The PDK used here is ASAP7 with modified .lib files: the timing, capacitance and power values were changed, while the .lef, .gds and wire RC files are unchanged. All results below are for the modified .lib, and differ from what the original PDK gives.

### src/rtl/mem_bus_arbiter_pkg.sv
// mem_bus_arbiter_pkg
//   Shared definitions for the two-master memory bus arbiter: default bus
//   widths, FSM state encoding, owner codes and small helper functions.
//   No ports (package).
package mem_bus_arbiter_pkg;

  localparam int DEF_ADDR_W = 13;
  localparam int DEF_DATA_W = 8;
  localparam int WAIT_W     = 4;   // wait-state counter width

  typedef enum logic [1:0] {
    ST_IDLE   = 2'd0,
    ST_ACCESS = 2'd1,
    ST_ACK    = 2'd2
  } arb_state_e;

  // Owner codes: which master holds the bus.
  localparam logic OWN_M0 = 1'b0;
  localparam logic OWN_M1 = 1'b1;

  // One-hot grant codes.
  localparam logic [1:0] GNT_NONE = 2'b00;
  localparam logic [1:0] GNT_M0   = 2'b01;
  localparam logic [1:0] GNT_M1   = 2'b10;

  // A request must be exactly one of read or write.
  function automatic logic is_illegal(input logic rd, input logic wr);
    return rd == wr;
  endfunction

  function automatic logic [1:0] owner_gnt(input logic owner);
    return (owner == OWN_M1) ? GNT_M1 : GNT_M0;
  endfunction

endpackage

### src/rtl/mem_bus_arbiter_rr_select.sv
// mem_bus_arbiter_rr_select
//   Combinational 2-way winner select.
//   Ports:
//     req    in  2  request vector {m1, m0}
//     last   in  1  owner served by the previous grant
//     owner  out 1  winning master (OWN_M0 / OWN_M1)
//     valid  out 1  at least one request present
module mem_bus_arbiter_rr_select
  import mem_bus_arbiter_pkg::*;
#(
  parameter bit RR_EN = 1'b1
) (
  input  logic [1:0] req,
  input  logic       last,
  output logic       owner,
  output logic       valid
);

  always_comb begin
    owner = OWN_M0;
    if (req == 2'b11) begin
      // Tie: round-robin hands the bus to whoever was not served last;
      // fixed priority always favours m0.
      owner = (RR_EN && (last == OWN_M0)) ? OWN_M1 : OWN_M0;
    end else if (req[1]) begin
      owner = OWN_M1;
    end
  end

  assign valid = |req;

endmodule

### src/rtl/mem_bus_arbiter.sv
// mem_bus_arbiter
//   Shares one ROM/RAM bus between m0 (CPU) and m1 (loader/debug DMA).
//   One access at a time: grant, hold strobes for WAIT_CYC+1 cycles, then a
//   one-cycle ack with read data back to the owner.
//   Ports:
//     clk, rst                 clock, asynchronous active-high reset
//     m{0,1}_req/rd/wr         request and access type (held until ack)
//     m{0,1}_addr/wdata        access address / write data
//     m{0,1}_ack/rdata         one-cycle completion pulse / read data
//     bus_addr/rd/wr/wdata     shared bus outputs
//     bus_rdata                data returned from rom/ram
//     gnt                      one-hot current owner, 00 when idle
//     err                      sticky illegal-request flag
module mem_bus_arbiter
  import mem_bus_arbiter_pkg::*;
#(
  parameter int          ADDR_W   = DEF_ADDR_W,
  parameter int          DATA_W   = DEF_DATA_W,
  parameter int unsigned WAIT_CYC = 1,
  parameter bit          RR_EN    = 1'b1
) (
  input  logic              clk,
  input  logic              rst,
  input  logic              m0_req,
  input  logic              m0_rd,
  input  logic              m0_wr,
  input  logic [ADDR_W-1:0] m0_addr,
  input  logic [DATA_W-1:0] m0_wdata,
  output logic              m0_ack,
  output logic [DATA_W-1:0] m0_rdata,
  input  logic              m1_req,
  input  logic              m1_rd,
  input  logic              m1_wr,
  input  logic [ADDR_W-1:0] m1_addr,
  input  logic [DATA_W-1:0] m1_wdata,
  output logic              m1_ack,
  output logic [DATA_W-1:0] m1_rdata,
  output logic [ADDR_W-1:0] bus_addr,
  output logic              bus_rd,
  output logic              bus_wr,
  output logic [DATA_W-1:0] bus_wdata,
  input  logic [DATA_W-1:0] bus_rdata,
  output logic [1:0]        gnt,
  output logic              err
);

  localparam logic [WAIT_W-1:0] WAIT_INIT = WAIT_W'(WAIT_CYC);

  arb_state_e        r_state;
  logic [WAIT_W-1:0] r_wait;
  logic              r_last;
  logic [1:0]        r_gnt;
  logic              r_bus_rd;
  logic              r_bus_wr;
  logic [ADDR_W-1:0] r_addr;
  logic [DATA_W-1:0] r_wdata;
  logic              r_m0_ack;
  logic              r_m1_ack;
  logic [DATA_W-1:0] r_m0_rdata;
  logic [DATA_W-1:0] r_m1_rdata;
  logic              r_err;

  logic              w_owner;
  logic              w_valid;
  logic              w_sel_rd;
  logic              w_sel_wr;
  logic [ADDR_W-1:0] w_sel_addr;
  logic [DATA_W-1:0] w_sel_wdata;
  logic              w_ret_load;
  logic [DATA_W-1:0] w_ret_data;

  mem_bus_arbiter_rr_select #(
    .RR_EN(RR_EN)
  ) u_rr_select (
    .req   ({m1_req, m0_req}),
    .last  (r_last),
    .owner (w_owner),
    .valid (w_valid)
  );

  assign w_sel_rd    = (w_owner == OWN_M1) ? m1_rd    : m0_rd;
  assign w_sel_wr    = (w_owner == OWN_M1) ? m1_wr    : m0_wr;
  assign w_sel_addr  = (w_owner == OWN_M1) ? m1_addr  : m0_addr;
  assign w_sel_wdata = (w_owner == OWN_M1) ? m1_wdata : m0_wdata;

  // On the final access edge the strobes still reflect the request type:
  // a read returns bus data, an illegal request (no strobe) returns zero,
  // and a write leaves the owner's rdata untouched.
  assign w_ret_load = r_bus_rd | ~r_bus_wr;
  assign w_ret_data = r_bus_rd ? bus_rdata : '0;

  always_ff @(posedge clk or posedge rst) begin
    if (rst) begin
      r_state    <= ST_IDLE;
      r_wait     <= '0;
      r_last     <= OWN_M1;   // m0 wins the first tie
      r_gnt      <= GNT_NONE;
      r_bus_rd   <= 1'b0;
      r_bus_wr   <= 1'b0;
      r_addr     <= '0;
      r_wdata    <= '0;
      r_m0_ack   <= 1'b0;
      r_m1_ack   <= 1'b0;
      r_m0_rdata <= '0;
      r_m1_rdata <= '0;
      r_err      <= 1'b0;
    end else begin
      r_m0_ack <= 1'b0;
      r_m1_ack <= 1'b0;
      case (r_state)
        ST_IDLE: begin
          if (w_valid) begin
            r_gnt    <= owner_gnt(w_owner);
            r_last   <= w_owner;
            r_addr   <= w_sel_addr;
            r_wdata  <= w_sel_wdata;
            r_bus_rd <= w_sel_rd & ~w_sel_wr;
            r_bus_wr <= w_sel_wr & ~w_sel_rd;
            if (is_illegal(w_sel_rd, w_sel_wr)) begin
              r_err <= 1'b1;
            end
            r_wait  <= WAIT_INIT;
            r_state <= ST_ACCESS;
          end
        end
        ST_ACCESS: begin
          if (r_wait == '0) begin
            r_bus_rd <= 1'b0;
            r_bus_wr <= 1'b0;
            if (r_gnt == GNT_M1) begin
              r_m1_ack <= 1'b1;
              if (w_ret_load) r_m1_rdata <= w_ret_data;
            end else begin
              r_m0_ack <= 1'b1;
              if (w_ret_load) r_m0_rdata <= w_ret_data;
            end
            r_state <= ST_ACK;
          end else begin
            r_wait <= r_wait - WAIT_W'(1);
          end
        end
        ST_ACK: begin
          r_gnt   <= GNT_NONE;
          r_state <= ST_IDLE;
        end
        default: r_state <= ST_IDLE;
      endcase
    end
  end

  assign m0_ack    = r_m0_ack;
  assign m0_rdata  = r_m0_rdata;
  assign m1_ack    = r_m1_ack;
  assign m1_rdata  = r_m1_rdata;
  assign bus_addr  = r_addr;
  assign bus_rd    = r_bus_rd;
  assign bus_wr    = r_bus_wr;
  assign bus_wdata = r_wdata;
  assign gnt       = r_gnt;
  assign err       = r_err;

endmodule

### config.mk
export PLATFORM = asap7
export DESIGN_NAME = mem_bus_arbiter
export DESIGN_NICKNAME = d
export VERILOG_FILES = /design/src/rtl/mem_bus_arbiter_pkg.sv /design/src/rtl/mem_bus_arbiter_rr_select.sv /design/src/rtl/mem_bus_arbiter.sv
export SDC_FILE = /design/constraint.sdc
export NUM_CORES = 1
export LEC_CHECK = 0
export BC_NLDM_LIB_FILES = /design/modified/asap7sc7p5t_AO_RVT_FF_nldm_211120.lib /design/modified/asap7sc7p5t_INVBUF_RVT_FF_nldm_220122.lib /design/modified/asap7sc7p5t_OA_RVT_FF_nldm_211120.lib /design/modified/asap7sc7p5t_SIMPLE_RVT_FF_nldm_211120.lib /design/modified/asap7sc7p5t_SEQ_RVT_FF_nldm_220123.lib
export BUFFER_PORTS_ARGS = -buffer_cell BUFx2_ASAP7_75t_R
export CAP_MARGIN = 20
export CORE_MARGIN = 2
export CORE_UTILIZATION = 54
export CORNER = BC
export CTS_BUF_LIST = BUFx8_ASAP7_75t_R
export DETAILED_ROUTE_END_ITERATION = 10
export GPL_ROUTABILITY_DRIVEN = 0
export PLACE_DENSITY = 0.84
export SLEW_MARGIN = 20
export SYNTH_ARGS = -nofsm -noshare
export SYNTH_HDL_FRONTEND = slang
export SYNTH_SLANG_ARGS = --single-unit
### constraint.sdc
# times in ps, capacitances in fF
create_clock -name clk -period 310 [get_ports clk]
set_input_delay 62 -clock clk [delete_from_list [all_inputs] [get_ports clk]]
set_output_delay 62 -clock clk [all_outputs]
set_load 1 [all_outputs]
### asap7_excerpts/config.mk
# From asap7/config.mk (excerpt)
# A value set with ?= is a default, which the design's own settings replace.
export DONT_USE_CELLS          = *x1p*_ASAP7* *xp*_ASAP7*
export DONT_USE_CELLS          += SDF* ICG*
export MIN_ROUTING_LAYER       ?= M2
export MIN_CLK_ROUTING_LAYER   ?= M4
export MAX_ROUTING_LAYER       ?= M7
### asap7_excerpts/tech.lef
# From asap7/lef/asap7_tech_1x_201209.lef (excerpt)
LAYER M2
  TYPE ROUTING ;
  DIRECTION HORIZONTAL ;
  WIDTH 0.018 ;
  PITCH 0.045 0.036 ;
END M2
LAYER M3
  TYPE ROUTING ;
  DIRECTION VERTICAL ;
  PITCH 0.036 ;
  WIDTH 0.018 ;
END M3
LAYER M4
  TYPE ROUTING ;
  DIRECTION HORIZONTAL ;
  PITCH 0.048 ;
  WIDTH 0.024 ;
END M4
LAYER M5
  TYPE ROUTING ;
  DIRECTION VERTICAL ;
  PITCH 0.048 ;
  WIDTH 0.024 ;
END M5
LAYER M6
  TYPE ROUTING ;
  DIRECTION HORIZONTAL ;
  PITCH 0.064 ;
  WIDTH 0.032 ;
END M6
LAYER M7
  TYPE ROUTING ;
  DIRECTION VERTICAL ;
  PITCH 0.064 ;
  WIDTH 0.032 ;
  TYPE ROUTING ;
  DIRECTION VERTICAL ;
END M7
# From asap7/lef/asap7sc7p5t_28_R_1x_220121a.lef (excerpt)
SITE asap7sc7p5t
  CLASS CORE ;
  SIZE 0.054 BY 0.270 ;
END asap7sc7p5t
### asap7_excerpts/setRC.tcl
# From asap7/setRC.tcl (excerpt)
# kohm/um and fF/um, for estimates until the routed wires are extracted.
set_layer_rc -layer M2 -resistance 4.62311E-02 -capacitance 1.84542E-01
set_layer_rc -layer M3 -resistance 3.63251E-02 -capacitance 1.53955E-01
set_layer_rc -layer M4 -resistance 2.03083E-02 -capacitance 1.89434E-01
set_layer_rc -layer M5 -resistance 1.93005E-02 -capacitance 1.71593E-01
set_layer_rc -layer M6 -resistance 1.18619E-02 -capacitance 1.76146E-01
set_layer_rc -layer M7 -resistance 1.25311E-02 -capacitance 1.47030E-01
set_wire_rc -signal -resistance 3.23151E-02 -capacitance 1.73323E-01
set_wire_rc -clock -resistance 5.13971E-02 -capacitance 1.44549E-01
### asap7_excerpts/modified/cells.lib
/* Modified .lib (not the original ASAP7 values) */
/* Excerpt of the modified library that the flow read. Cells: for some kinds of gate, the type with
   the most instances after synthesis of the first run. Some cells of the worst setup path after
   synthesis of the first run are included. Some of that path's arcs have their delay table, with
   only the index points near the path's slews and loads. Further tables are examples, with their
   first few index points only. Units and nominal conditions, the same in each file, are given once.
   Other cells, attributes and tables are omitted. */
/* /design/modified/asap7sc7p5t_AO_RVT_FF_nldm_211120.lib (modified) */
library (asap7sc7p5t_AO_RVT_FF_nldm_211120) {
  delay_model : table_lookup;
  capacitive_load_unit (1,ff);
  leakage_power_unit : "1pW";
  time_unit : "1ps";
  voltage_unit : "1V";
  nom_voltage : 0.77;
  lu_table_template (delay_template_7x7_x1) {
    variable_1 : input_net_transition;
    variable_2 : total_output_net_capacitance;
  }
  cell (AO21x1_ASAP7_75t_R) {
    area : 0.08748;
    leakage_power () {
      value : 116.461;
    }
    pin (Y) {
      direction : output;
      function : "(A1 * A2) + (B)";
      timing () {
        related_pin : "A1";
        timing_sense : positive_unate;
        timing_type : combinational;
        cell_rise (delay_template_7x7_x1) {
          index_1 ("5, 10, 20");
          index_2 ("0.72, 1.44");
          values ( \
            "18.2121, 21.5719", \
            "19.5089, 22.8741", \
            "21.656, 25.0827" \
          );
        }
      }
    }
    pin (A1) {
      direction : input;
      capacitance : 0.508407;
    }
    pin (A2) {
      direction : input;
      capacitance : 0.520022;
    }
    pin (B) {
      direction : input;
      capacitance : 0.52026;
    }
  }
}
/* /design/modified/asap7sc7p5t_INVBUF_RVT_FF_nldm_220122.lib (modified) */
library (asap7sc7p5t_INVBUF_RVT_FF_nldm_211120) {
  lu_table_template (delay_template_7x7_x1) {
    variable_1 : input_net_transition;
    variable_2 : total_output_net_capacitance;
  }
  power_lut_template (power_template_7x7_x1) {
    variable_1 : input_transition_time;
    variable_2 : total_output_net_capacitance;
  }
  cell (BUFx2_ASAP7_75t_R) {
    area : 0.0729;
    leakage_power () {
      value : 78.2807;
    }
    pin (Y) {
      direction : output;
      function : "A";
      timing () {
        related_pin : "A";
        timing_sense : positive_unate;
        timing_type : combinational;
        cell_fall (delay_template_7x7_x1) {
          index_1 ("5, 10");
          index_2 ("1.44, 2.88, 5.76");
          values ( \
            "25.3167, 29.4944, 36.7057", \
            "28.4124, 32.5932, 39.7492" \
          );
        }
      }
    }
    pin (A) {
      direction : input;
      capacitance : 0.403929;
    }
  }
  cell (BUFx3_ASAP7_75t_R) {
    area : 0.08748;
    pin (Y) {
      direction : output;
      function : "A";
      timing () {
        related_pin : "A";
        timing_sense : positive_unate;
        timing_type : combinational;
        cell_rise (delay_template_7x7_x1) {
          index_1 ("20, 40, 80, 160");
          index_2 ("2.88, 5.76, 11.52, 23.04");
          values ( \
            "33.0656, 38.5454, 48.4946, 67.9378", \
            "39.9329, 45.4743, 55.5979, 74.9549", \
            "48.8714, 54.5622, 64.7244, 84.1976", \
            "60.1073, 66.2566, 76.3951, 95.7368" \
          );
        }
      }
    }
    pin (A) {
      direction : input;
      capacitance : 0.485459;
    }
  }
  cell (INVx1_ASAP7_75t_R) {
    area : 0.04374;
    leakage_power () {
      value : 32.6162;
    }
    pin (Y) {
      direction : output;
      function : "!A";
      timing () {
        related_pin : "A";
        timing_sense : negative_unate;
        timing_type : combinational;
        cell_rise (delay_template_7x7_x1) {
          index_1 ("5, 10");
          index_2 ("0.72, 1.44, 2.88");
          values ( \
            "9.21503, 12.7189, 19.5801", \
            "11.8374, 15.7026, 22.5329" \
          );
        }
      }
      internal_power () {
        related_pin : "A";
        rise_power (power_template_7x7_x1) {
          index_1 ("5, 10, 20");
          index_2 ("0.72, 1.44");
          values ( \
            "0.167042, 0.172038", \
            "0.160833, 0.163839", \
            "0.163002, 0.164177" \
          );
        }
      }
    }
    pin (A) {
      direction : input;
      capacitance : 0.594833;
    }
  }
}
/* /design/modified/asap7sc7p5t_OA_RVT_FF_nldm_211120.lib (modified) */
library (asap7sc7p5t_OA_RVT_FF_nldm_211120) {
  lu_table_template (delay_template_7x7_x1) {
    variable_1 : input_net_transition;
    variable_2 : total_output_net_capacitance;
  }
  power_lut_template (power_template_7x7_x1) {
    variable_1 : input_transition_time;
    variable_2 : total_output_net_capacitance;
  }
  cell (OA21x2_ASAP7_75t_R) {
    area : 0.10206;
    leakage_power () {
      value : 164.566;
    }
    pin (Y) {
      direction : output;
      function : "(A1 * B) + (A2 * B)";
      internal_power () {
        related_pin : "B";
        when : "(!A1 * A2)";
        rise_power (power_template_7x7_x1) {
          index_1 ("5, 10, 20");
          index_2 ("1.44, 2.88, 5.76");
          values ( \
            "0.201201, 0.210512, 0.220888", \
            "0.195734, 0.204427, 0.215354", \
            "0.191327, 0.197547, 0.201379" \
          );
        }
      }
    }
    pin (A1) {
      direction : input;
      capacitance : 0.593623;
    }
    pin (A2) {
      direction : input;
      capacitance : 0.62255;
    }
    pin (B) {
      direction : input;
      capacitance : 0.610868;
    }
  }
  cell (OA31x2_ASAP7_75t_R) {
    area : 0.2187;
    pin (Y) {
      direction : output;
      function : "(A1 * B1) + (A2 * B1) + (A3 * B1)";
      timing () {
        related_pin : "A1";
        timing_sense : positive_unate;
        timing_type : combinational;
        cell_rise (delay_template_7x7_x1) {
          index_1 ("40, 80");
          index_2 ("1.44, 2.88");
          values ( \
            "45.6716, 49.699", \
            "56.5498, 60.8005" \
          );
        }
      }
    }
    pin (A1) {
      direction : input;
      capacitance : 0.937785;
    }
    pin (A2) {
      direction : input;
      capacitance : 0.941919;
    }
    pin (A3) {
      direction : input;
      capacitance : 1.11234;
    }
    pin (B1) {
      direction : input;
      capacitance : 0.533917;
    }
  }
  cell (OAI21x1_ASAP7_75t_R) {
    area : 0.11664;
    pin (Y) {
      direction : output;
      function : "(!A1 * !A2) + (!B)";
      timing () {
        related_pin : "A2";
        timing_sense : negative_unate;
        timing_type : combinational;
        cell_rise (delay_template_7x7_x1) {
          index_1 ("20, 40");
          index_2 ("1.44, 2.88");
          values ( \
            "18.9407, 24.877", \
            "23.5708, 30.4488" \
          );
        }
      }
    }
    pin (A1) {
      direction : input;
      capacitance : 1.18964;
    }
    pin (A2) {
      direction : input;
      capacitance : 1.03576;
    }
    pin (B) {
      direction : input;
      capacitance : 1.32373;
    }
  }
}
/* /design/modified/asap7sc7p5t_SIMPLE_RVT_FF_nldm_211120.lib (modified) */
library (asap7sc7p5t_SIMPLE_RVT_FF_nldm_250407) {
  lu_table_template (delay_template_7x7) {
    variable_1 : input_net_transition;
    variable_2 : total_output_net_capacitance;
  }
  cell (AND3x1_ASAP7_75t_R) {
    area : 0.08748;
    cell_leakage_power : 66.4168;
    leakage_power () {
      value : 66.4168;
    }
    pin (Y) {
      direction : output;
      function : "(A * B * C)";
      timing () {
        related_pin : "A";
        timing_sense : positive_unate;
        timing_type : combinational;
        cell_rise (delay_template_7x7) {
          index_1 ("5, 10");
          index_2 ("0.72, 1.44, 2.88");
          values ( \
            "20.3637, 23.6733, 29.3247", \
            "21.9871, 25.2783, 30.9209" \
          );
        }
      }
    }
    pin (A) {
      direction : input;
      capacitance : 0.607589;
    }
    pin (B) {
      direction : input;
      capacitance : 0.569576;
    }
    pin (C) {
      direction : input;
      capacitance : 0.600238;
    }
  }
  cell (NAND2x1_ASAP7_75t_R) {
    area : 0.08748;
    cell_leakage_power : 62.7996;
    leakage_power () {
      value : 62.7996;
    }
    pin (Y) {
      direction : output;
      function : "(!A) + (!B)";
      timing () {
        related_pin : "A";
        timing_sense : negative_unate;
        timing_type : combinational;
        cell_rise (delay_template_7x7) {
          index_1 ("5, 10");
          index_2 ("0.72, 1.44");
          values ( \
            "8.99573, 11.3184", \
            "10.897, 13.2335" \
          );
        }
      }
    }
    pin (A) {
      direction : input;
      capacitance : 1.0574;
    }
    pin (B) {
      direction : input;
      capacitance : 1.05894;
    }
  }
  cell (NOR2x1_ASAP7_75t_R) {
    area : 0.08748;
    cell_leakage_power : 56.4237;
    leakage_power () {
      value : 56.4237;
    }
    pin (Y) {
      direction : output;
      function : "(!A * !B)";
      timing () {
        related_pin : "A";
        timing_sense : negative_unate;
        timing_type : combinational;
        cell_rise (delay_template_7x7) {
          index_1 ("5, 10");
          index_2 ("0.72, 1.44");
          values ( \
            "12.8365, 16.4104", \
            "15.1422, 18.8302" \
          );
        }
      }
    }
    pin (A) {
      direction : input;
      capacitance : 1.14391;
    }
    pin (B) {
      direction : input;
      capacitance : 1.1594;
    }
  }
  cell (OR3x1_ASAP7_75t_R) {
    area : 0.08748;
    cell_leakage_power : 91.0084;
    leakage_power () {
      value : 91.0084;
    }
    pin (Y) {
      direction : output;
      function : "(A) + (B) + (C)";
      timing () {
        related_pin : "A";
        timing_sense : positive_unate;
        timing_type : combinational;
        cell_rise (delay_template_7x7) {
          index_1 ("5, 10");
          index_2 ("0.72, 1.44");
          values ( \
            "14.6787, 17.7372", \
            "16.7465, 19.8088" \
          );
        }
      }
    }
    pin (A) {
      direction : input;
      capacitance : 0.666769;
    }
    pin (B) {
      direction : input;
      capacitance : 0.625451;
    }
    pin (C) {
      direction : input;
      capacitance : 0.659193;
    }
  }
  cell (TIEHIx1_ASAP7_75t_R) {
    area : 0.04374;
    cell_leakage_power : 0.795658;
    leakage_power () {
      value : 0.795658;
    }
    pin (H) {
      direction : output;
      function : "1";
    }
  }
  cell (XNOR2x2_ASAP7_75t_R) {
    area : 0.16038;
    cell_leakage_power : 109.599;
    leakage_power () {
      value : 109.599;
    }
    pin (Y) {
      direction : output;
      function : "(A * B) + (!A * !B)";
      timing () {
        related_pin : "A";
        timing_sense : non_unate;
        timing_type : combinational;
        cell_rise (delay_template_7x7) {
          index_1 ("5, 10, 20");
          index_2 ("1.44, 2.88, 5.76");
          values ( \
            "21.5647, 23.9228, 28.1564", \
            "22.7663, 25.13, 29.3594", \
            "24.8694, 27.2301, 31.4704" \
          );
        }
      }
    }
    pin (A) {
      direction : input;
      capacitance : 1.01731;
    }
    pin (B) {
      direction : input;
      capacitance : 0.95348;
    }
  }
}
/* /design/modified/asap7sc7p5t_SEQ_RVT_FF_nldm_220123.lib (modified) */
library (asap7sc7p5t_SEQ_RVT_FF_nldm_220123) {
  lu_table_template (delay_template_7x7) {
    variable_1 : input_net_transition;
    variable_2 : total_output_net_capacitance;
  }
  power_lut_template (passive_power_template_7x1) {
    variable_1 : input_transition_time;
  }
  cell (DFFASRHQNx1_ASAP7_75t_R) {
    area : 0.37908;
    leakage_power () {
      value : 143.003;
    }
    pin (QN) {
      direction : output;
      function : "IQN";
      timing () {
        related_pin : "CLK";
        timing_sense : non_unate;
        timing_type : rising_edge;
        cell_rise (delay_template_7x7) {
          index_1 ("5, 10");
          index_2 ("0.72, 1.44, 2.88");
          values ( \
            "39.8994, 43.7139, 50.0098", \
            "41.5357, 45.3611, 51.6601" \
          );
        }
      }
    }
    pin (CLK) {
      direction : input;
      capacitance : 0.422648;
      internal_power () {
        when : "(!D * !RESETN * !SETN * !QN)";
        rise_power (passive_power_template_7x1) {
          index_1 ("5, 10");
          values ( \
            "0.23415, 0.230762" \
          );
        }
      }
    }
    pin (D) {
      direction : input;
      capacitance : 0.52368;
    }
    pin (RESETN) {
      direction : input;
      capacitance : 0.674444;
    }
    pin (SETN) {
      direction : input;
      capacitance : 0.978146;
    }
    ff (IQN,IQNN) {
      clear : "!SETN";
      clocked_on : "CLK";
      next_state : "!D";
      preset : "!RESETN";
    }
  }
}
# results with the modified .lib
After elaboration in Yosys (flattened, before gate mapping)

Cells that the tools add are included.
W data, S select, Z words.

Bits in latches: 0
Memories kept: 0
ROM bits: 0
Flip-flop bits (word level): 51
Output and inout port bits: 44
Word-level logic and storage cells: 70
Input port bits: 58
RAM bits: 0

Bitwise gates (word level): 7
Add/subtract/negate cells: 1
Shift operators: 0
Mux-type cells: 28
Div/mod/pow operators: 0
Reduce and logical (&&, ||, !) cells: 13
Equality and inequality tests: 8
Multipliers: 0
Order comparisons: 0

Operators by type and width:

| operator              | count |
|---|---|
| $mux W8               | 2 |
| $mux W1               | 14 |
| $mux W13              | 1 |
| $reduce_and A3 Y1     | 3 |
| $mux W2               | 4 |
| $mux W4               | 2 |
| $pmux W2 S2           | 2 |
| $pmux W4 S2           | 1 |
| $reduce_and A4 Y1     | 2 |
| $eq A2 B2 Y1 const B  | 3 |
| $reduce_and A2 Y1     | 3 |
| $logic_not A4 Y1      | 1 |
| $ne A2 B2 Y1 const B  | 2 |
| $not A1 Y1            | 4 |
| $pmux W1 S2           | 2 |
| $reduce_bool A2 Y1    | 2 |
| $sub A4 B1 Y4 const B | 1 |
| $and A1 B1 Y1         | 2 |
| $eq A2 B1 Y1 const B  | 1 |
| $logic_not A2 Y1      | 1 |
| $ne A2 B1 Y1 const B  | 1 |
| $reduce_or A2 Y1      | 1 |
| $eq A1 B1 Y1          | 1 |
| $or A1 B1 Y1          | 1 |

Depth between registers and ports, before layout

Gate-level depths: netlist of the first run.

Depth in word-level cells: 7
Gate-level depth with buffers: 8
Mapped depth without buffers: 4

Hierarchy

From an unflattened synthesis of the first run, not the netlist that was laid out.

Cell total of the unflattened synthesis: 279
Area total of the unflattened synthesis: 38.783 um^2

Modules (own cells, without submodules):

| module                    | area each (um^2) | times used | cells an instance | sequential area each (um^2) |
|---|---|---|---|---|
| mem_bus_arbiter           | 38.520           | 1          | 276               | 19.333 |
| mem_bus_arbiter_rr_select | 0.262            | 1          | 3                 | 0.000 |

Worst setup path after synthesis of the first run

No wires, ideal clock.

Kind: input to register
Start: in m1_req
End: reg r_bus_rd, in the netlist bus_rd
Path slack: 31.2 ps
Library setup time: 16.3 ps
Buffers on the path: 3
Stages on the path: 5
Arrival: 262.5 ps
Required time: 293.7 ps
Cell sequence: BUFx2 -> OAI21x1 -> BUFx3 -> BUFx3 -> OA31x2

Word-level cells in the longest chain between the ends: 7
Elaborated cells between the ends (all ways): 12
Those cells by class: 2 x eq/ne; 6 x mux; 2 x bitwise; 2 x reduce/logical

Ends and longest elaborated chain:

| what                                    | line                                                             | text |
|---|---|---|
| start: declaration                      | mem_bus_arbiter.sv:31                                            | `input logic m1_req,` |
| $eq A2 B2 Y1 or $mux W1 (tied branches) | mem_bus_arbiter_rr_select.sv:21, mem_bus_arbiter_rr_select.sv:25 |  |
| $mux W1                                 | mem_bus_arbiter_rr_select.sv:21                                  | `if (req == 2'b11) begin` |
| $mux W1                                 | mem_bus_arbiter.sv:82                                            | `assign w_sel_wr = (w_owner == OWN_M1) ? m1_wr : m0_wr;` |
| $not A1 Y1                              | mem_bus_arbiter.sv:117                                           | `r_bus_rd <= w_sel_rd & ~w_sel_wr;` |
| $and A1 B1 Y1                           | mem_bus_arbiter.sv:117                                           |  |
| $mux W1                                 | mem_bus_arbiter.sv:112                                           | `if (w_valid) begin` |
| $pmux W1 S2                             | mem_bus_arbiter.sv:110                                           | `case (r_state)` |
| end signal: assignment                  | mem_bus_arbiter.sv:117                                           |  |
| end: declaration                        | mem_bus_arbiter.sv:53                                            | `logic r_bus_rd;` |

Several ways; a longest one is shown, not always the timed one. The select of a mux whose other input is x is not followed.
A chain may end at the register's enable or synchronous reset.

Worst setup path in the final report of the first run

Start: reg r_bus_rd, in the netlist bus_rd
End: out bus_rd

RTL lines:

| what             | line                  | text |
|---|---|---|
| end: declaration | mem_bus_arbiter.sv:39 | `output logic bus_rd,` |

No word-level cell between the ends.

Use of the excerpt's cells after synthesis of the first run

Instances and area:

| cell                         | count | area (um^2) |
|---|---|---|
| INVx1                        | 55    | 2.406 |
| DFFASRHQNx1                  | 51    | 19.333 |
| AO21x1                       | 26    | 2.274 |
| NAND2x1                      | 26    | 2.274 |
| OA21x2                       | 25    | 2.552 |
| BUFx2                        | 25    | 1.822 |
| BUFx3                        | 10    | 0.875 |
| AND3x1                       | 7     | 0.612 |
| OAI21x1                      | 6     | 0.700 |
| OA31x2                       | 2     | 0.437 |
| XNOR2x2                      | 2     | 0.321 |
| NOR2x1                       | 1     | 0.087 |
| OR3x1                        | 1     | 0.087 |
| TIEHIx1                      | 1     | 0.044 |
| types not in the excerpt (9) | 56    | 6.678 |
| all cells                    | 294   | 40.503 |

Cell delays on the worst setup path before layout of the first run

No wires, ideal clock.

Kind: input to register
Arrival at the input port: 62.0 ps

Arc by arc:

| cell    | pins    | edge in and out | input slew (ps) | fanout | load capacitance (fF) | arc delay (ps) | output arrival (ps) |
|---|---|---|---|---|---|---|---|
| BUFx2   | A to Y  | fall to fall    | 0.0             | 9      | 5.44                  | 32.9           | 94.9 |
| OAI21x1 | A2 to Y | fall to rise    | 31.2            | 4      | 1.90                  | 23.6           | 118.5 |
| BUFx3   | A to Y  | rise to rise    | 30.3            | 10     | 9.25                  | 48.2           | 166.7 |
| BUFx3   | A to Y  | rise to rise    | 41.4            | 10     | 9.36                  | 52.1           | 218.8 |
| OA31x2  | A1 to Y | rise to rise    | 42.3            | 1      | 0.52                  | 43.7           | 262.5 |

Arrival: 262.5 ps
Required time: 293.7 ps
Path slack: 31.2 ps

# results with the modified .lib
==> results.yml, run 1 <==
die:
  start_util_pct: 56.36
  dieHeight_microns: 12.66
  core_area_sq_um: 71.86
  dieArea_sq_um: 160.3
  ioPinCount: 102
  rows: 31
  fp.dieW_microns: 12.66
clock_tree:
  h-tree-depth: 2
  ctsHoldBuffers: 0
  clkSinkCount: 51
  cts_buffer_depth: 2
  clkTransAtPathRegs_ps: 26
  cts_root_buffer: "BUFx8"
  clock_latency_ps: 72
  cts_resized: 0
  tritoncts: "done"
  cts_made_buffers: 5
  cts_setup_buffers: 0
power_and_ir_drop:
  switching_power_mw: 0.4260
  peakVddDrop_mv: 5.713
  p_seq_share_pct: 32.1
  power.share.combinational_pct: 54.2
  p_total_mw: 1.077
  intPower_mw: 0.6510
  power.leakage_nw: 23.15
  pwr-share-clk_pct: 13.7
  powerDensity_nw_per_um2: 21160
  switching_share_pct: 39.56
final_layout:
  drive_gt1_share_pct: 41.65
  antenna_cells: 0
  layout_commonest_cell: "BUFx2"
  layout_common_cells: "BUFx2, INVx1, DFFASRHQNx1, TIEHIx1"
  syn_to_final_growth_pct: 25.67
  fin_util_pct: 70.83
  nNetsFinal: 482
sta:
  hold_violations: 0
  tns_ps: 0
  period_share_pct: 82.41
  fmax_mhz: 3914
  layout_setup_ws_ps: 54.52
  hold_slack_ps: 20.89
  clock_skew_ps: 4.415
  finalSetupViolCount: 0
  slew_headroom_pct: 63.61
  grt_setup_unrepaired: "no"
  finalCriticalPeriod_ps: 255.5
  tightestPinTransition_ps: 116.5
  final_max_slew_viol_count: 0
setup_path:
  rr_worst_depth: 4
  end_kind: "output port"
  crit_family: "buffers and inverters"
  max_stage_delay_ps: 57
  r2r_start: "r_wait[0]"
  crit_path_start_kind: "register"
  reg2reg_slack_ps: 62
  cpMaxStageDelayCell: "DFFASRHQNx1"
  r2r_end: "m1_rdata[7]"
  critPathKind: "reg2out"
  cp.buffers_inverters: 2
  crit_arrival_ps: 193
  path_cells: "INVx1 -> BUFx2"
  cp.required_ps: 248
  crit_fanout: 3
global_route:
  overflow: 0
  grt_pass1_vias: 2906
  grt_pass1_wl_microns: 1499
  grt_max_degree: 43
  track_usage_pct: 7.058
drt:
  drt_iter0_markers: 116
  firstDrtPassIters: 4
  drt_wl_total_microns: 947
  num_vias: 3128
  wire_per_inst_microns: 1.945
  drcViolationCount: 0
  ant_nets: 0
  via_per_inst: 6.423
synthesis:
  ys_seq_area_share_pct: 47.73
  syn_inst: 294
  avgSynthCellArea_sq_um: 0.1378
  yosys_warnings: 1
  synth.distinct_cells: 23
  synthesis.area_sq_um: 40.50
  yosys_register_bits: 51
hold_path:
  holdPathStages: 2
  hold_class: "in2reg"
  hold_start: "bus_rdata[4]"
  hold_path_end: "m1_rdata[4]"
job:
  drv_cap: 0
placement:
  hpwl_microns: 745.1
  dp_worst_setup_slack_ps: 27.53
  port_buffers: 101
status:
  outcome: "finished clean"
[layout make-up]
cell class                 instances  area, sq um
clock buffer                       5       0.8748
inverter                          55        2.420
multi-input combinational        148        15.44
sequential                        51        19.33
fill                             376        20.97
tap                               62        1.808
timing repair buffer             112        8.558
tie                               51        2.231
clock inverter                     3       0.2333
[layer usage]
metal  vias up  part of all wire, %  wire, microns  global-route usage [%]
M1        1177                    -              -                       -
M2        1624                   33            313                   14.89
M3         256                   45            423                   12.76
M4          71                   13            123                   3.098
M5           0                  9.3             88                   4.225
M6           0                    0              0                       0
M7           -                    0              0                       0
[worst reg2reg max path: stages, from the launching register on]
cell and delay (ps):
DFFASRHQNx1 61, AND3x1 35, AND4x1 55, AND3x1 49, AO32x1 34
[power groups by stage]
stage / Combinational (mW) / Clock [mW] / Sequential, mW
after floorplan: 0.499 / 0 / 0.331
after global placement: 0.580 / 0 / 0.349
after detailed placement: 0.586 / 0 / 0.350
after CTS: 0.589 / 0.149 / 0.346
after global routing: 0.618 / 0.156 / 0.352
final: 0.584 / 0.147 / 0.346
[worst max path at each step]
stage	startpoint	endpoint	slack (ps)	depth (start not counted)
2_1_floorplan	m1_req	bus_rd	31	5
3_3_place_gp	m0_req	bus_rd	31	6
3_5_place_dp	m0_req	bus_wr	28	6
4_1_cts	bus_rd	bus_rd	51	2
5_1_grt	bus_rd	bus_rd	44	2
6_report	bus_rd	bus_rd	55	2
[registers in the layout (all words and copies together), names as in the netlist]
name	count
m1_ack	1
bus_addr	13
bus_wr	1
err	1
bus_wdata	8
m0_rdata	8
bus_rd	1
m0_ack	1
gnt	2
r_wait	4
m1_rdata	8
r_last	1
r_state	2
[cell families after synthesis]
family | synth area share, %
other | 0.1080
flip-flops | 47.73
buffers and inverters | 14.04
XOR/XNOR | 0.7919
AND/OR/NAND/NOR | 9.107
AO/OA/AOI/OAI | 28.22
[synthesized netlist by cell type]
cell type / instances / area [sq um]
AO21x1: 26 / 2.274
NOR2x1: 1 / 0.08748
DFFASRHQNx1: 51 / 19.33
AOI211x1: 1 / 0.1750
TIEHIx1: 1 / 0.04374
AND4x1: 2 / 0.2041
BUFx3: 10 / 0.8748
OR3x1: 1 / 0.08748
AO32x1: 17 / 1.983
OA21x2: 25 / 2.552
OA211x2: 24 / 2.799
OAI21x1: 6 / 0.6998
OA31x2: 2 / 0.4374
AND3x1: 7 / 0.6124
NAND3x1: 1 / 0.1604
AO22x1: 3 / 0.3937
NAND2x1: 26 / 2.274
XNOR2x2: 2 / 0.3208
INVx1: 55 / 2.406
BUFx6f: 4 / 0.5832
AOI21x1: 1 / 0.1166
AND2x2: 3 / 0.2624
BUFx2: 25 / 1.823
[stage by stage]
| step | cells | cell area [sq um] |
|---|---|---|
| 2_1_floorplan | 344 | 42.69 |
| 3_3_place_gp | 479 | 49.79 |
| 3_5_place_dp | 479 | 49.79 |
| 4_1_cts | 487 | 50.90 |
| 5_1_grt | 487 | 50.90 |
| 6_report | 487 | 50.90 |
Note: power is estimated with default switching activity, not from simulation.
==> run 2: changes to the inputs <==
--- a/config.mk
+++ b/config.mk
@@ -5,16 +5,17 @@
 export SDC_FILE = /design/constraint.sdc
 export NUM_CORES = 1
 export LEC_CHECK = 0
+export ABC_AREA = 1
 export BC_NLDM_LIB_FILES = /design/modified/asap7sc7p5t_AO_RVT_FF_nldm_211120.lib /design/modified/asap7sc7p5t_INVBUF_RVT_FF_nldm_220122.lib /design/modified/asap7sc7p5t_OA_RVT_FF_nldm_211120.lib /design/modified/asap7sc7p5t_SIMPLE_RVT_FF_nldm_211120.lib /design/modified/asap7sc7p5t_SEQ_RVT_FF_nldm_220123.lib
 export BUFFER_PORTS_ARGS = -buffer_cell BUFx2_ASAP7_75t_R
 export CAP_MARGIN = 20
 export CORE_MARGIN = 2
-export CORE_UTILIZATION = 54
+export CORE_UTILIZATION = 49
 export CORNER = BC
 export CTS_BUF_LIST = BUFx8_ASAP7_75t_R
 export DETAILED_ROUTE_END_ITERATION = 10
 export GPL_ROUTABILITY_DRIVEN = 0
-export PLACE_DENSITY = 0.84
+export PLACE_DENSITY = 0.8
 export SLEW_MARGIN = 20
 export SYNTH_ARGS = -nofsm -noshare
 export SYNTH_HDL_FRONTEND = slang
==> constraint.sdc (replaced) <==
# times in ps, capacitances in fF
create_clock -name clk -period 228 [get_ports clk]
set_input_delay 45.6 -clock clk [delete_from_list [all_inputs] [get_ports clk]]
set_output_delay 45.6 -clock clk [all_outputs]
set_load 1 [all_outputs]
# results with the modified .lib
==> run 2 against run 1 <==
  * Core utilization up 2.9 points
  * The flow now finishes with violations (negative setup slack)
  * Sequential power rose by 27%
  * Combinational power is 90% higher
  * Via count rose by 4.8%
  * Final cell count up 22%
==> results.yml, run 2 <==
status:
  outcome: "complete, but fails checks"
  violations: "negative setup slack"
final_layout:
  antenna_cells: 0
  nFillCells: 376
  layout_common_cells: "BUFx2, NAND2x1, INVx1, DFFASRHQNx1, TIEHIx1"
  largest_reg_flops: 13
  syn_to_final_growth_pct: 42.35
  nNetsFinal: 583
  regArea_sq_um: 19.33
  drive_gt1_share_pct: 42.40
  multi_input_area_sq_um: 19.71
  layout_commonest_cell: "BUFx2"
drt:
  ant_nets: 0
  wl_m2_microns: 324
  num_vias: 3278
  wl_m4_microns: 152
  drcViolationCount: 0
  via_per_inst: 5.537
  drt_iter0_markers: 44
  drt_wl_total_microns: 993
  wire_per_inst_microns: 1.677
  firstDrtPassIters: 4
  dr_wl_m3_microns: 464
job:
  drv_cap: 0
setup_path:
  reg2reg_slack_ps: -3
  crit_path_start: "r_state[0]"
  cp.required_ps: 285
  crit_arrival_ps: 289
  r2r_start: "r_state[0]"
  end_kind: "register"
  crit_path_start_kind: "register"
  rr_worst_depth: 6
  crit_fanout: 10
  critPathKind: "reg2reg"
  r2r_end: "bus_addr[9]"
synthesis:
  avgSynthCellArea_sq_um: 0.1379
  synth_comb_area_leader: "simple AND/OR/NAND/NOR gates"
  synth_compound_area_share_pct: 11.19
  synth_flop_cell: "DFFASRHQNx1"
  synthSimpleGateAreaFrac_pct: 33.60
  synth.distinct_cells: 23
  synth_fa_ha_area_share_pct: 0
  ys_seq_area_share_pct: 45.36
  synthesis.area_sq_um: 42.62
  yosysMostFrequentCell: "NAND2x1"
  yosys_warnings: 1
  syn_inst: 309
  synth_top_area_cell: "DFFASRHQNx1"
  synth_xor_area_share_pct: 0.3763
  async_flop_share_pct: 100.0
  synth_common_cells: "NAND2x1, INVx1, DFFASRHQNx1"
  synth_top_area_share_pct: 45.36
  netlist_top_cells_area: "DFFASRHQNx1, NAND2x1, NAND3x1"
  yosys_register_bits: 51
sta:
  tightestPinTransition_ps: 89.66
  layout_setup_ws_ps: -3.380
  finalCriticalPeriod_ps: 231.4
  grt_setup_unrepaired: "yes"
  slew_headroom_pct: 71.98
  hold_violations: 0
  period_share_pct: 101.5
  fmax_mhz: 4322
  clock_skew_ps: 2.589
  tns_ps: -20.02
  finalSetupViolCount: 10
  final_max_slew_viol_count: 0
global_route:
  overflow: 0
  grt_max_degree: 19
  grt_pass1_vias: 3169
  track_usage_pct: 6.780
  grt_pass1_wl_microns: 1580
clock_tree:
  cts_buffer_depth: 2
  clkTransAtPathRegs_ps: 25
  cts_root_buffer: "BUFx8"
  clock_latency_ps: 71
  tritoncts: "done"
  clkSinkCount: 51
  cts_made_buffers: 5
  h-tree-depth: 2
placement:
  hpwl_microns: 769
  dp_worst_setup_slack_ps: -15.14
  port_buffers: 101
power_and_ir_drop:
  power.leakage_nw: 29.61
  p_total_mw: 1.747
  peakVddDrop_mv: 7.989
  powerDensity_nw_per_um2: 28800
hold_path:
  hold_path_end: "m1_rdata[7]"
  hold_start: "bus_rdata[7]"
  holdPathStages: 4
  hold_class: "in2reg"
die:
  fp.dieW_microns: 13.33
  ioPinCount: 102
  dieHeight_microns: 13.33
  rows: 33
  core_area_sq_um: 82.27
  start_util_pct: 51.80
  dieArea_sq_um: 177.6
## run 2: what timing repair did
action | CTS | global route
setup buffers | 1 | 4
hold endpoints to repair | 26 | 0
gates resized for setup | 3 | 11
hold buffers | 43 | 0
pin swaps | 0 | 10
endpoints found under the setup margin | 11 | 34
## run 2: layout make-up
class	count	share of cell area, %
well taps	66	3.172
clock buffers	5	1.442
clock inverters	3	0.3845
tie cells	51	3.677
multi-input cells	187	32.49
inverters	58	4.494
repair buffers	171	22.47
flip-flops and latches	51	31.87
## run 2: cells by family after synthesis
group	Yosys count
flops	51
buf+inv	70
simple gates	144
xor+xnor	1
compound gates	42
other cells	1
## run 2: critical path, stage by stage (launching register included)
cell	delay, ps
DFFASRHQNx1	49
AND2x2	24
OAI21x1	30
AOI21x1	39
BUFx6f	46
NAND2x1	14
NAND3x1	13
## run 2: worst max-delay path by stage
stage / end / slack (ps) / cells past startpoint
finish: bus_addr[9] / -3 / 6
global route: bus_addr[6] / -10 / 6
CTS: bus_addr[9] / -2 / 6
detailed placement: err / -15 / 10
global placement: err / -11 / 10
floorplan: r_wait[0] / -4 / 7
## run 2: routing by layer
| layer | track usage [%] | part of all wire (%) | vias to the layer above |
|---|---|---|---|
| M1 | - | - | 1297 |
| M2 | 12.89 | 33 | 1730 |
| M3 | 13.31 | 47 | 203 |
| M4 | 4.743 | 15 | 48 |
| M5 | 2.405 | 5.1 | 0 |
| M6 | 0 | 0 | 0 |
| M7 | 0 | 0 | - |
## run 2: power by group
group / internal [mW] / switching [mW] / total (mW)
Combinational: 0.477 / 0.630 / 1.11
Sequential: 0.385 / 0.0534 / 0.438
Clock: 0.0993 / 0.103 / 0.202
Total: 0.961 / 0.786 / 1.75
## run 2: metrics by stage
step	cell area (sq um)	cells	util [%]	hold slack (ps)
2_1_floorplan	45.08	359	-	38.91
3_3_place_gp	55.26	536	67.16	41.44
3_5_place_dp	55.26	536	67.16	40.96
4_1_cts	59.63	588	72.48	15.04
5_1_grt	60.67	592	73.74	14.02
6_report	60.67	592	73.74	15.34
==> run 3: changes to the inputs <==
--- a/config.mk
+++ b/config.mk
@@ -15,7 +15,7 @@
 export CTS_BUF_LIST = BUFx8_ASAP7_75t_R
 export DETAILED_ROUTE_END_ITERATION = 10
 export GPL_ROUTABILITY_DRIVEN = 0
-export PLACE_DENSITY = 0.8
+export PLACE_DENSITY = 0.88
 export SLEW_MARGIN = 20
 export SYNTH_ARGS = -nofsm -noshare
 export SYNTH_HDL_FRONTEND = slang
# results with the modified .lib
==> run 3 against run 2 <==
  * The flow now finishes without violations
  * Core utilization fell by 0.41 points
  * Combinational power barely moved
  * Clock power barely moved
  * Register-to-register slack improved by 4 ps
  * First-iteration DRC count rose by 82%
  * Critical path type unchanged
==> results.yml, run 3 (same netlist as run 2, synthesis figures left out) <==
sta:
  grt_setup_unrepaired: "yes"
  fmax_mhz: 4391
  hold_violations: 0
  clock_skew_ps: 2.559
  final_max_slew_viol_count: 0
  finalCriticalPeriod_ps: 227.7
  period_share_pct: 99.88
  finalSetupViolCount: 0
  tns_ps: 0
  tightestPinTransition_ps: 94.48
  slew_headroom_pct: 70.48
hold_path:
  hold_class: "in2reg"
  holdPathStages: 3
die:
  core_area_sq_um: 82.27
  fp.dieW_microns: 13.33
  dieArea_sq_um: 177.6
  dieHeight_microns: 13.33
  ioPinCount: 102
  start_util_pct: 51.80
  rows: 33
final_layout:
  finalNonFillerCells: 594
  layout_common_cells: "BUFx2, NAND2x1, INVx1, DFFASRHQNx1, TIEHIx1"
  multi_input_area_sq_um: 19.36
  layout_commonest_cell: "BUFx2"
  nFillCells: 381
  design_area_sq_um: 60.33
  antenna_cells: 0
  syn_to_final_growth_pct: 41.57
  drive_gt1_share_pct: 41.48
  regArea_sq_um: 19.33
  nNetsFinal: 585
  largest_reg_flops: 13
global_route:
  track_usage_pct: 7.165
  grt_pass1_vias: 3270
  grt_max_degree: 19
  overflow: 0
  grt_pass1_wl_microns: 1670
status:
  outcome: "finished clean"
power_and_ir_drop:
  peakVddDrop_mv: 6.831
  power.leakage_nw: 29.27
  powerDensity_nw_per_um2: 29040
drt:
  wire_per_inst_microns: 1.786
  drt_iter0_markers: 80
  via_per_inst: 5.614
  firstDrtPassIters: 4
  ant_nets: 0
  num_vias: 3335
  drt_wl_total_microns: 1061
  drcViolationCount: 0
placement:
  placed_area_sq_um: 55.08
  dp.cells: 536
  port_buffers: 101
  hpwl_microns: 802.2
setup_path:
  crit_fanout: 8
  reg2reg_slack_ps: 0.3
  cp.required_ps: 287
  rr_worst_depth: 6
  crit_path_start_kind: "register"
  end_kind: "register"
  crit_arrival_ps: 287
  critPathKind: "reg2reg"
clock_tree:
  clock_latency_ps: 71
  cts_made_buffers: 5
  clkSinkCount: 51
  cts_root_buffer: "BUFx8"
  clkTransAtPathRegs_ps: 25
  tritoncts: "done"
  h-tree-depth: 2
  cts_buffer_depth: 2
job:
  drv_cap: 0
run 3: cell types whose count changed in the layout (fill, tap and decap cells not counted):
cell / delta
BUFx2: -1
BUFx3: +6
BUFx6f: -3
NAND2x1: +6
NAND2x2: -6
run 3: timing repair:
| action | CTS | global route |
|---|---|---|
| gates resized for setup | 3 | 8 |
| endpoints found under the setup margin | 1 | 37 |
| setup buffers | 1 | 6 |
| hold endpoints to repair | 26 | 5 |
| gates cloned | 0 | 1 |
| hold buffers | 37 | 5 |
| pin swaps | 0 | 3 |
run 3: where the power goes:
group	internal, mW	total (mW)	switching [mW]	leakage (nW)
registers	0.385	0.438	0.0530	4.35
logic	0.474	1.11	0.639	24.1
clock network	0.0993	0.201	0.102	0.848
run 3: through the flow:
stage	setup slack [ps]	power (mW)	utilization, %	hold WS [ps]
3_3_place_gp	-11.10	1.471	66.95	40.84
6_report	0.2744	1.752	73.33	3.960
3_5_place_dp	-16.39	1.490	66.95	42.00
4_1_cts	0.4486	1.707	71.73	0.01334
5_1_grt	-7.917	1.831	73.33	3.275
2_1_floorplan	-4.137	1.227	-	38.91
run 3: worst max-delay path: stages, from the launching register on:
cell         delay [ps]
DFFASRHQNx1          49
AND2x2               24
OAI21x1              27
AOI21x1              40
BUFx6f               44
AOI21x1              16
NAND2x1              11
run 3: routing by layer:
layer	wire [microns]	global-route usage, %	part of all wire [%]	up-vias
M7	0	0	0	-
M6	0	0	0	0
M5	52	2.450	4.9	0
M4	155	4.499	15	41
M3	505	14.04	48	238
M2	348	14.22	33	1755
M1	-	-	-	1301
run 3: worst paths after layout:
check / from / end
worst max-delay path: r_state[0] / bus_addr[4]
worst max register to register: r_state[0] / bus_addr[4]
max in group asynchronous: rst / r_wait[3]
worst min register to register: err / err
min in group asynchronous: rst / bus_wdata[6]
worst min-delay path: m1_addr[0] / bus_addr[0]
run 3: layout make-up:
class,count,share of cell area [%]
Clock buffer,5,1.450
Clock inverter,3,0.3867
Inverter,58,4.519
Multi-Input combinational cell,187,32.09
Sequential cell,51,32.04
Tap cell,66,3.190
Tie cell,51,3.697
Timing Repair Buffer,173,22.62
